$ cat config.mk
export PLATFORM = ihp-sg13g2
export DESIGN_NAME = mux_arbiter4_flat
export DESIGN_NICKNAME = d
export VERILOG_FILES = /design/src/rtl/mux_arbiter4_if.sv /design/src/rtl/mux_arbiter4.sv /design/src/flat_wrapper.sv
export SDC_FILE = /design/constraint.sdc
export NUM_CORES = 1
export LEC_CHECK = 0
export ABC_AREA = 0
export BUFFER_PORTS_ARGS = -buffer_cell sg13g2_buf_2
export CORE_AREA = 18 18 81 84
export CTS_CLUSTER_DIAMETER = 120
export CTS_CLUSTER_SIZE = 6
export DETAILED_ROUTE_END_ITERATION = 7
export DIE_AREA = 0 0 99 102
export PLACE_DENSITY = 0.65
export RECOVER_POWER = 25
export SLEW_MARGIN = 0
export SYNTH_ARGS = -nofsm -noshare
export SYNTH_HDL_FRONTEND = slang
export SYNTH_SLANG_ARGS = --single-unit
$ cat constraint.sdc
create_clock -name clk -period 1.3 [get_ports clk]
set_input_delay 0.065 -clock clk [delete_from_list [all_inputs] [get_ports clk]]
set_output_delay 0.065 -clock clk [all_outputs]
set_load 0.01 [all_outputs]
$ cat src/rtl/mux_arbiter4_if.sv
// Requester/resource handshake bundle for the 4-way round-robin mux arbiter.
// The master side is the requester/resource environment; the slave side is the arbiter.
interface mux_arbiter4_if;
    logic [3:0] req;
    logic       ack;
    logic [3:0] gnt;
    logic [1:0] sel;
    logic       valid;
    logic [3:0] done;
    logic       err;
    logic       busy;

    modport master (
        output req, ack,
        input  gnt, sel, valid, done, err, busy
    );

    modport slave (
        input  req, ack,
        output gnt, sel, valid, done, err, busy
    );
endinterface

$ cat src/rtl/mux_arbiter4.sv
// Round-robin arbiter driving a mux4 select: grants one requester per transaction,
// holds until ACK, drop-out or timeout, then rotates priority past the winner.
module mux_arbiter4 #(
    parameter int TIMEOUT = 15
) (
    input  logic              clk,
    input  logic              reset,
    mux_arbiter4_if.slave     bus
);
    localparam int CW = $clog2(TIMEOUT + 1);

    typedef enum logic [0:0] {
        IDLE  = 1'b0,
        GRANT = 1'b1
    } state_t;

    state_t          state_r, state_s;
    logic [1:0]      ptr_r, ptr_s;
    logic [CW-1:0]   cnt_r, cnt_s;
    logic [3:0]      gnt_r, gnt_s;
    logic [1:0]      sel_r, sel_s;
    logic            valid_r, valid_s;
    logic [3:0]      done_r, done_s;
    logic            err_r, err_s;
    logic            busy_r, busy_s;
    logic [1:0]      win_s;

    // First requester found scanning ptr, ptr+1, ... modulo 4.
    function automatic logic [1:0] rr_pick(input logic [3:0] req, input logic [1:0] ptr);
        logic [1:0] idx;
        logic       found;
        rr_pick = ptr;
        found   = 1'b0;
        for (int i = 0; i < 4; i++) begin
            idx = ptr + 2'(i);
            if (!found && req[idx]) begin
                rr_pick = idx;
                found   = 1'b1;
            end
        end
    endfunction

    function automatic logic [3:0] onehot4(input logic [1:0] idx);
        onehot4 = 4'b0001 << idx;
    endfunction

    // Next-state and next-output decode; sel_r doubles as the current winner in GRANT.
    always_comb begin
        state_s = state_r;
        ptr_s   = ptr_r;
        cnt_s   = cnt_r;
        gnt_s   = gnt_r;
        sel_s   = sel_r;
        done_s  = 4'b0000;
        err_s   = 1'b0;
        win_s   = rr_pick(bus.req, ptr_r);
        case (state_r)
            IDLE: begin
                if (|bus.req) begin
                    gnt_s   = onehot4(win_s);
                    sel_s   = win_s;
                    cnt_s   = '0;
                    state_s = GRANT;
                end else begin
                    gnt_s   = 4'b0000;
                end
            end
            GRANT: begin
                if (bus.ack) begin
                    done_s  = onehot4(sel_r);
                    gnt_s   = 4'b0000;
                    ptr_s   = sel_r + 2'd1;
                    state_s = IDLE;
                end else if (!bus.req[sel_r]) begin
                    gnt_s   = 4'b0000;
                    ptr_s   = sel_r + 2'd1;
                    state_s = IDLE;
                end else if (cnt_r == CW'(TIMEOUT - 1)) begin
                    err_s   = 1'b1;
                    gnt_s   = 4'b0000;
                    ptr_s   = sel_r + 2'd1;
                    state_s = IDLE;
                end else begin
                    cnt_s   = cnt_r + CW'(1);
                end
            end
            default: begin
                gnt_s   = 4'b0000;
                state_s = IDLE;
            end
        endcase
        valid_s = |gnt_s;
        busy_s  = (state_s == GRANT);
    end

    // State and registered outputs; reset drops any in-flight transaction silently.
    always_ff @(posedge clk) begin
        if (reset) begin
            state_r <= IDLE;
            ptr_r   <= 2'd0;
            cnt_r   <= '0;
            gnt_r   <= 4'b0000;
            sel_r   <= 2'b00;
            valid_r <= 1'b0;
            done_r  <= 4'b0000;
            err_r   <= 1'b0;
            busy_r  <= 1'b0;
        end else begin
            state_r <= state_s;
            ptr_r   <= ptr_s;
            cnt_r   <= cnt_s;
            gnt_r   <= gnt_s;
            sel_r   <= sel_s;
            valid_r <= valid_s;
            done_r  <= done_s;
            err_r   <= err_s;
            busy_r  <= busy_s;
        end
    end

    assign bus.gnt   = gnt_r;
    assign bus.sel   = sel_r;
    assign bus.valid = valid_r;
    assign bus.done  = done_r;
    assign bus.err   = err_r;
    assign bus.busy  = busy_r;
endmodule
$ cat src/flat_wrapper.sv
// flat-port wrapper written by rule: the top's interface ports become plain ports
module mux_arbiter4_flat 
#(
    parameter int TIMEOUT = 15
)
  (clk, reset, bus_req, bus_ack, bus_gnt, bus_sel, bus_valid, bus_done, bus_err, bus_busy);
  mux_arbiter4_if bus_i ();
  input  logic clk;
  input  logic reset;
  input wire logic [$bits(bus_i.req)-1:0] bus_req;
  input wire logic [$bits(bus_i.ack)-1:0] bus_ack;
  output wire logic [$bits(bus_i.gnt)-1:0] bus_gnt;
  output wire logic [$bits(bus_i.sel)-1:0] bus_sel;
  output wire logic [$bits(bus_i.valid)-1:0] bus_valid;
  output wire logic [$bits(bus_i.done)-1:0] bus_done;
  output wire logic [$bits(bus_i.err)-1:0] bus_err;
  output wire logic [$bits(bus_i.busy)-1:0] bus_busy;
  assign bus_i.req = bus_req;
  assign bus_i.ack = bus_ack;
  assign bus_gnt = bus_i.gnt;
  assign bus_sel = bus_i.sel;
  assign bus_valid = bus_i.valid;
  assign bus_done = bus_i.done;
  assign bus_err = bus_i.err;
  assign bus_busy = bus_i.busy;
  mux_arbiter4 #(.TIMEOUT(TIMEOUT)) u_core (.clk(clk), .reset(reset), .bus(bus_i));
endmodule
* After elaboration in Yosys (flattened, before gate mapping)
Cells that the tools add are included.
** Storage, ports and cells
- Bits of input ports :: 7
- Flip-flop bits (word level) :: 19
- Logic and storage cells :: 77
- Output and inout port bits :: 13
** Operators by class
- $lt $le $gt $ge :: 5
- Bitwise gates (word level) :: 3
- Mux-type cells :: 35
- Reductions and logical operators :: 13
- Add/subtract/negate cells :: 5
- Equal/unequal tests :: 6
- Shift operators :: 2
** Operator list (count)
- 4-bit two-way mux :: 8
- 4-bit case mux with 2 select lines :: 2
- 2-bit by 3-bit < comparator with 1-bit output, second input constant :: 5
- 1-bit two-way mux :: 13
- 2-bit two-way mux :: 6
- 4-bit OR reduction :: 3
- 1-bit binary-select mux with 2-bit select :: 5
- 1-bit by 2-bit << shifter with 4-bit output, first input constant :: 2
- 2-bit != test, second input constant :: 3
- 2-bit by 1-bit adder with 2-bit output, second input constant :: 2
- 2-bit adder, second input constant :: 2
- 4-bit by 1-bit adder with 4-bit output, second input constant :: 1
- 4-bit equality test, second input constant :: 1
- 2-bit AND reduction :: 2
- 4-bit AND reduction :: 1
- 1-bit logical AND :: 3
- 1-bit logical NOT :: 3
- 3-bit != test, second input constant :: 1
- 1-bit inverter :: 3
- 3-bit OR reduction :: 1
- 2-bit by 1-bit != test with 1-bit output, second input constant :: 1
- 1-bit case mux with 2 select lines :: 1

* Depth between registers and ports, before layout
Gate-level depths: netlist of the first run.
- Depth after elaboration :: 16
- Mapped depth :: 5
- Mapped depth without buffers :: 5

* Worst setup path before layout of the first run
Ideal clock, no wire load.
- Kind :: register -> register
- Start point :: register u_core.sel_r[1] (netlist: u_core.bus.sel[1])
- End point :: register u_core.ptr_r[0]
- Path buffers :: 0
- Clock period less this slack :: 1.081 ns
- Library setup time :: 0.123 ns
- Arrival time :: 0.958 ns
- Stages on the path, launching flop included :: 6
- Required time :: 1.177 ns
- Slack :: 0.219 ns
- Cells stage by stage :: dfrbpq_1 mux2_1 a22oi_1 o21ai_1 mux2_1 nor2_2
** Between the ends
- Longest elaborated chain between the ends :: 4
- Elaborated cells on any way between the ends :: 6
- Classes of those cells :: 1 x eq/ne; 4 x mux; 1 x reduce/logical
** RTL lines
- start, declared :: line mux_arbiter4.sv:21 : logic [1:0] sel_r, sel_s;
- start signal, assigned :: line mux_arbiter4.sv:113 : sel_r <= sel_s;
- 1-bit binary-select mux with 2-bit select (*) :: line mux_arbiter4.sv:74 : end else if (!bus.req[sel_r]) begin
- 1-bit two-way mux (not written as such) (*) :: line mux_arbiter4.sv:74
- 3-bit != test (no line) / 2-bit two-way mux (equally long branches)
- 2-bit AND reduction (no line) / 2-bit two-way mux (equally long branches)
- end signal, assigned :: line mux_arbiter4.sv:110 : ptr_r <= ptr_s;
- end, declared :: line mux_arbiter4.sv:18 : logic [1:0] ptr_r, ptr_s;
Every way passes the cells marked *; elsewhere a longest branch is shown, timed or not. The select of a mux whose other input is x is not followed.
A chain may end at the register's enable or synchronous reset.

* Final worst setup path of the first run
Same ends and word-level chain as after synthesis.

==> metrics.md, run 1 <==
| Metric | Value |
|---|---|
| Minimum clock period | approximately 1.2 ns |
| Setup Viol. Count Final | 0 |
| Via count | 790 |
| Top cells by area, synth | dfrbpq_1, nor2_1, mux2_1 |
| CP Capture Type | flip-flop |
| Placed Instances | ~150 |
| Post-Syn Area | between 1500 and 2000 sq um |
| Period Utilization, post-route | 89.42% |
| Place WS | roughly 0.084 ns |
| Crit Path Max Fanout | 7 |
| Post-DRT Antenna Nets | 0 |
| Ratio of cells with drive above 1 in the final layout | 12.42% |
| Clock tree buffer depth | 2 |
| Root Buffer | buf_2 |
| Peak supply drop | between 0.004 and 0.005 V |
| Dominant cell type by area after synthesis | dfrbpq_1 |
| Synthesis-to-finish area growth | 21.59% |
| Drt drc | 0 |
| Latest clock arrival within the worst-skew pair | roughly 0.19 ns |
| Slew Viols, Final | 0 |
| Main flop type after synthesis | dfrbpq_1 |
| Status | finished, final reports clean |
| Buf/Inv on CP | 1 |
| Port Buffers | 19 |
| Max-Cap Viols | 0 |
| Boundary Pins | 20 |
| PwrDens | between 500 and 600 nW/um^2 |
| CTS clock-pin slew for the worst setup and hold paths | approximately 0.060 ns |
| N_taps | 0 |
| Crit Path Category | flip-flop to flip-flop |
| PnR worst setup slack | around 0.14 ns |
| RSZ-0062 raised after global routing | no |
| Via density | 5.163 |
| Fillers | around 240 |
| TritonCTS clock tree | done |
| Die footprint | between 10000 and 15000 sq um |
| Worst Tran Pin Value | ~0.24 ns |
| Drt pass-1 iters | 4 |
| Initial core utilization | 43.80% |
| H-tree Lvls | 2 |
| Worst R2R Setup Slack | roughly 0.14 ns |
| Ant diodes | 0 |
| Syn avg cell area | ~17 sq um |
| Crit path max-delay family | multiplexers |
| Seq cells post-synth | 19 |
| Max-fanout violation count | 0 |
| Final Wtd Congestion | between 0.4 and 0.5 |
| Die Height | 102 um |
| Syn Inst Count | approximately 110 |
| Yosys Warn Count | 1 |
| Resized Gates After CTS | 0 |
| TritonCTS Buffers | 5 |
| Clock skew | 0.009412 ns |
| Standard-cell rows | 17 |
| Fin Hold WS | ~0.074 ns |
| Total grt overflow | 0 |
| Vias in the first global route | ~810 |
| Leak Pwr | between 100 and 150 nW |
| Largest net degree at the start of global routing | 9 |
| HP Class | primary input to flip-flop |
| CP max-delay cell | dfrbpq_1 |
| Crit path top cell by count | mux2_1 |
| Total GRT Usage | about 4.6% |
| Core area | approximately 4000 sq um |
| Worst path required time | about 1.4 ns |
| Most frequent cells in the layout | dfrbpq_1, tiehi, buf_2 |
| Final cell count without fillers | 153 |
| Seq/Total Area, Yosys | between 50% and 60% |
| Synth unique cells | 28 |
| CTS sink cnt | 19 |
| Die X | around 99 um |
| Setup TNS | 0 ns |
| Critical path cell sequence | mux2_1 > a22oi_1 > buf_2 > o21ai_1 > mux2_1 > nor2_2 |
| Initial antenna violation count | 0 |
| Crit path largest cell delay | a little under 0.3 ns |
| DP Wirelength | approximately 2400 um |
| Arrival time worst endpoint | 1.24 ns |
| Synth top area share | 53.00% |
| Starting DRC count in detailed routing | 50 |
| Worst Setup Start Kind | flip-flop |
| First-pass GRT wire length | roughly 5000 um |
| Hold Fails Final Rpt | 0 |
| Final WL | a little under 3000 um |
| Fin nets | 161 |
| Fmax | roughly 860 MHz |
| WL/cell | 19.34 um |
| Slew headroom | about nine tenths |
-- flip-flops by register name (all words and copies together), names as in the netlist --
signal and flops:
u_core.bus.gnt 4, u_core.ptr_r 2, u_core.cnt_r 4, u_core.bus.done 4, u_core.bus.valid 1, u_core.bus.sel 2, u_core.bus.err 1, u_core.bus.busy 1
-- area by class of cell --
cell class	instances	area [sq um]	area share, %
Sequential cell	19	930.8	43.59
Tie cell	19	137.9	6.457
Clock inverter	1	5.443	0.2549
Inverter	7	38.10	1.784
Timing Repair Buffer	26	219.5	10.28
Clock buffer	5	45.36	2.124
Multi-Input combinational cell	76	758.4	35.51
-- metrics by stage --
stage | cell area (sq um) | total power [mW] | util, %
floorplan | 1887 | 0.9477 | -
global placement | 2074 | 0.9986 | 51.72
detailed placement | 2074 | 1.001 | 51.72
CTS | 2125 | 1.197 | 52.99
global route | 2136 | 1.243 | 53.26
finish | 2136 | 1.191 | 53.26
-- final timing paths --
check             depth (start not counted)                            end                           start
setup / recovery                          6   u_core.ptr_r[0]$_SDFFE_PP0P_  u_core.bus.sel[1]$_SDFFE_PP0P_
hold reg to reg                           2   u_core.bus.gnt[3]$_SDFF_PP0_    u_core.bus.gnt[3]$_SDFF_PP0_
hold / removal                            3  u_core.bus.done[2]$_SDFF_PP0_                         bus_ack
setup reg to reg                          6   u_core.ptr_r[0]$_SDFFE_PP0P_  u_core.bus.sel[1]$_SDFFE_PP0P_
-- cells in the mapped netlist, drive strengths merged (4+ instances only) --
cell,n
nor2,15
nand3,4
a21oi,7
nand2,7
nor2b,5
dfrbpq,19
nor3,9
mux2,4
inv,7
o21ai,4
-- power by group --
part	switching [mW]	total (mW)	internal [mW]
Sequential	0.0168	0.841	0.824
Clock	0.121	0.200	0.0788
Combinational	0.0822	0.150	0.0681
-- worst min-delay path: stages --
cell and delay, ns:
buf_2 0.07, nand2_1 0.05, nor3_1 0.04
-- metal layers --
layer / track usage, % / wire length, um / vias to the layer above
Metal1: - / - / 449
Metal5: 0 / 0 / -
Metal3: 6.429 / 1168 / 8
Metal2: 12.51 / 1751 / 333
Metal4: 0 / 39 / 0
-- repair_timing --
item,4_1_cts,5_1_grt
hold buffers,0,1
endpoints found under the setup margin,0,5
setup buffers,0,1
endpoints found under the hold margin,0,1
-- cell families (layout without fill, tap and decap cells) --
kind of cell / Yosys count / after routing / share of synthesized area (%)
xor gates and xnor gates: 4 / 4 / 3.306
AOI/OAI and AO/OA: 14 / 14 / 7.746
other: 1 / 19 / 0.4132
DFF: 19 / 19 / 53.00
and+or+nand+nor: 54 / 54 / 28.00
muxes: 4 / 4 / 4.132
buffers and inverters: 9 / 39 / 3.409
No activity file was read; power rests on OpenSTA's default activity.
==> run 2, diff against run 1 <==
--- a/config.mk
+++ b/config.mk
@@ -7,12 +7,11 @@
 export LEC_CHECK = 0
 export ABC_AREA = 0
 export BUFFER_PORTS_ARGS = -buffer_cell sg13g2_buf_2
-export CORE_AREA = 18 18 81 84
+export CORE_UTILIZATION = 40
 export CTS_CLUSTER_DIAMETER = 120
 export CTS_CLUSTER_SIZE = 6
 export DETAILED_ROUTE_END_ITERATION = 7
-export DIE_AREA = 0 0 99 102
-export PLACE_DENSITY = 0.65
+export PLACE_DENSITY = 0.59
 export RECOVER_POWER = 25
 export SLEW_MARGIN = 0
 export SYNTH_ARGS = -nofsm -noshare
==> metrics.md, run 2 (synthesized netlist as in run 1, its figures left out) <==
| Metric | Value |
|---|---|
| Place WS | 0.1120 ns |
| Post-DRT Antenna Nets | 0 |
| Total GRT Usage | approximately 4.6% |
| Core area | roughly 4200 sq um |
| CP Capture Type | flip-flop |
| Period Utilization, post-route | between 80% and 90% |
| Max-Cap Viols | 0 |
| Drt pass-1 iters | 4 |
| Grt Metal2 use | around 13% |
| Resized Gates After CTS | 0 |
| Fmax | 892.7 MHz |
| Hold_buf cts | 0 |
| Status | finished, final reports clean |
| Minimum clock period | roughly 1.1 ns |
| Placed Instances | 144 |
| CP max-delay cell | dfrbpq_1 |
| Clock skew | 0.007335 ns |
| Total grt overflow | 0 |
| Vias in the first global route | about 800 |
| TritonCTS clock tree | done |
| Crit Path Category | flip-flop to flip-flop |
| Metal4 Usage GRT | 0% |
| Cell internal pwr | around 970 uW |
| WL/cell | between 15 and 20 um |
| Crit Path Max Fanout | 8 |
| TritonCTS Buffers | 5 |
| N_taps | 0 |
| Drt drc | 0 |
| Most frequent cells in the layout | dfrbpq_1, tiehi, buf_2 |
| CTS sink cnt | 19 |
| RSZ-0062 raised after global routing | no |
| Worst Tran Pin Value | 0.2516 ns |
| Ratio of cells with drive above 1 in the final layout | between 10% and 20% |
| Net load switching power | about 220 uW |
| Via count | 751 |
| Fillers | ~280 |
| Synthesis-to-finish area growth | 20.76% |
| Setup Viol. Count Final | 0 |
| Die X | 101.3 um |
| Switching fraction of total power | a little under a fifth |
| Ant diodes | 0 |
| Max-fanout violation count | 0 |
| CTS clock-pin slew for the worst setup and hold paths | 0.06 ns |
| Final WL | 2939 um |
| H-tree Lvls | 2 |
| Fin nets | between 150 and 200 |
| Latest clock arrival within the worst-skew pair | roughly 0.2 ns |
| Leak Pwr | approximately 130 nW |
| Total power | ~1.2 mW |
| Boundary Pins | 20 |
| Gr busiest metal | Metal2 |
| Logic pwr share | roughly 12% |
| First-pass GRT wire length | about 5100 um |
| DP Wirelength | approximately 2400 um |
| Metal3 Usage GRT | around 6.6% |
| HP Class | primary input to flip-flop |
| Worst Setup Start Kind | flip-flop |
| Crit path largest cell delay | 0.25 ns |
| Standard-cell rows | 17 |
| Starting DRC count in detailed routing | 15 |
| Post-layout util | roughly half |
| Worst path required time | between 1 and 1.5 ns |
| Die Height | 101.3 um |
| Initial core utilization | around two fifths |
| Post CTS Setup Buffer Count | 0 |
| Largest net degree at the start of global routing | 9 |
| Root Buffer | buf_2 |
| Die footprint | around 10000 sq um |
| Initial antenna violation count | 0 |
| Peak supply drop | between 0.003 and 0.004 V |
| Clock tree buffer depth | 2 |
| Critical path cell sequence | mux2_1 > a22oi_1 > buf_2 > nor3_2 > nand2_1 > a21oi_1 |
| Setup TNS | 0 ns |
| Slew headroom | 89.96% |
| Final cell count without fillers | around 150 |
| Arrival time worst endpoint | about 1.2 ns |
| Port Buffers | 19 |
| PnR worst setup slack | 0.1798 ns |
| Via density | about 5 |
| Sequential power share | 70.8% |
| Final Wtd Congestion | slightly below 0.5 |
| Slew Viols, Final | 0 |
| Clock power share | ~17% |
| Hold Fails Final Rpt | 0 |
| PwrDens | 560.7 nW/um^2 |
## run 2: critical path: cells and delay by family (launching register included)
family	cells	cell delay, ns
muxes	1	0.16
buffers and inverters	1	0.11
AOI/OAI and AO/OA	2	0.15
DFF	1	0.25
and+or+nand+nor	2	0.32
## run 2: layer usage
| metal | wire length (um) | vias to the layer above | share of wire [%] |
|---|---|---|---|
| Metal5 | 0 | - | 0 |
| Metal4 | 38 | 0 | 1.3 |
| Metal3 | 1193 | 6 | 41 |
| Metal2 | 1707 | 299 | 58 |
| Metal1 | - | 446 | - |
## run 2: power groups by stage
| stage | Clock [mW] | Sequential [mW] | Combinational (mW) |
|---|---|---|---|
| after global placement | 0 | 0.854 | 0.144 |
| after global routing | 0.239 | 0.842 | 0.167 |
| final | 0.202 | 0.841 | 0.146 |
| after CTS | 0.214 | 0.841 | 0.146 |
| after floorplan | 0 | 0.856 | 0.0920 |
| after detailed placement | 0 | 0.855 | 0.145 |
## run 2: path summary, 6_finish.rpt
| kind | depth (start not counted) | slack (ns) | to | startpoint |
|---|---|---|---|---|
| min | 3 | 0.06 | u_core.bus.done[1]$_SDFF_PP0_ | bus_ack |
| max | 6 | 0.18 | u_core.bus.gnt[0]$_SDFF_PP0_ | u_core.bus.sel[1]$_SDFFE_PP0P_ |
| min reg2reg | 2 | 0.32 | u_core.bus.gnt[3]$_SDFF_PP0_ | u_core.bus.gnt[3]$_SDFF_PP0_ |
| max reg2reg | 6 | 0.18 | u_core.bus.gnt[0]$_SDFF_PP0_ | u_core.bus.sel[1]$_SDFFE_PP0P_ |
## run 2: final cells by class
type                       instances  area (sq um)  area share, %
tie                               19         137.9          6.501
clock buffer                       5         45.36          2.139
sequential                        19         930.8          43.88
multi-input combinational         76         758.4          35.76
clock inverter                     1         5.443         0.2566
timing repair buffer              25         205.0          9.666
inverter                           7         38.10          1.796
## run 2: stage by stage
stage          hold slack (ns)  area (sq um)
2_1_floorplan           0.1237          1887
5_1_grt                0.03789          2121
6_report               0.05608          2121
4_1_cts                0.04675          2119
3_5_place_dp            0.2594          2068
3_3_place_gp            0.2606          2068
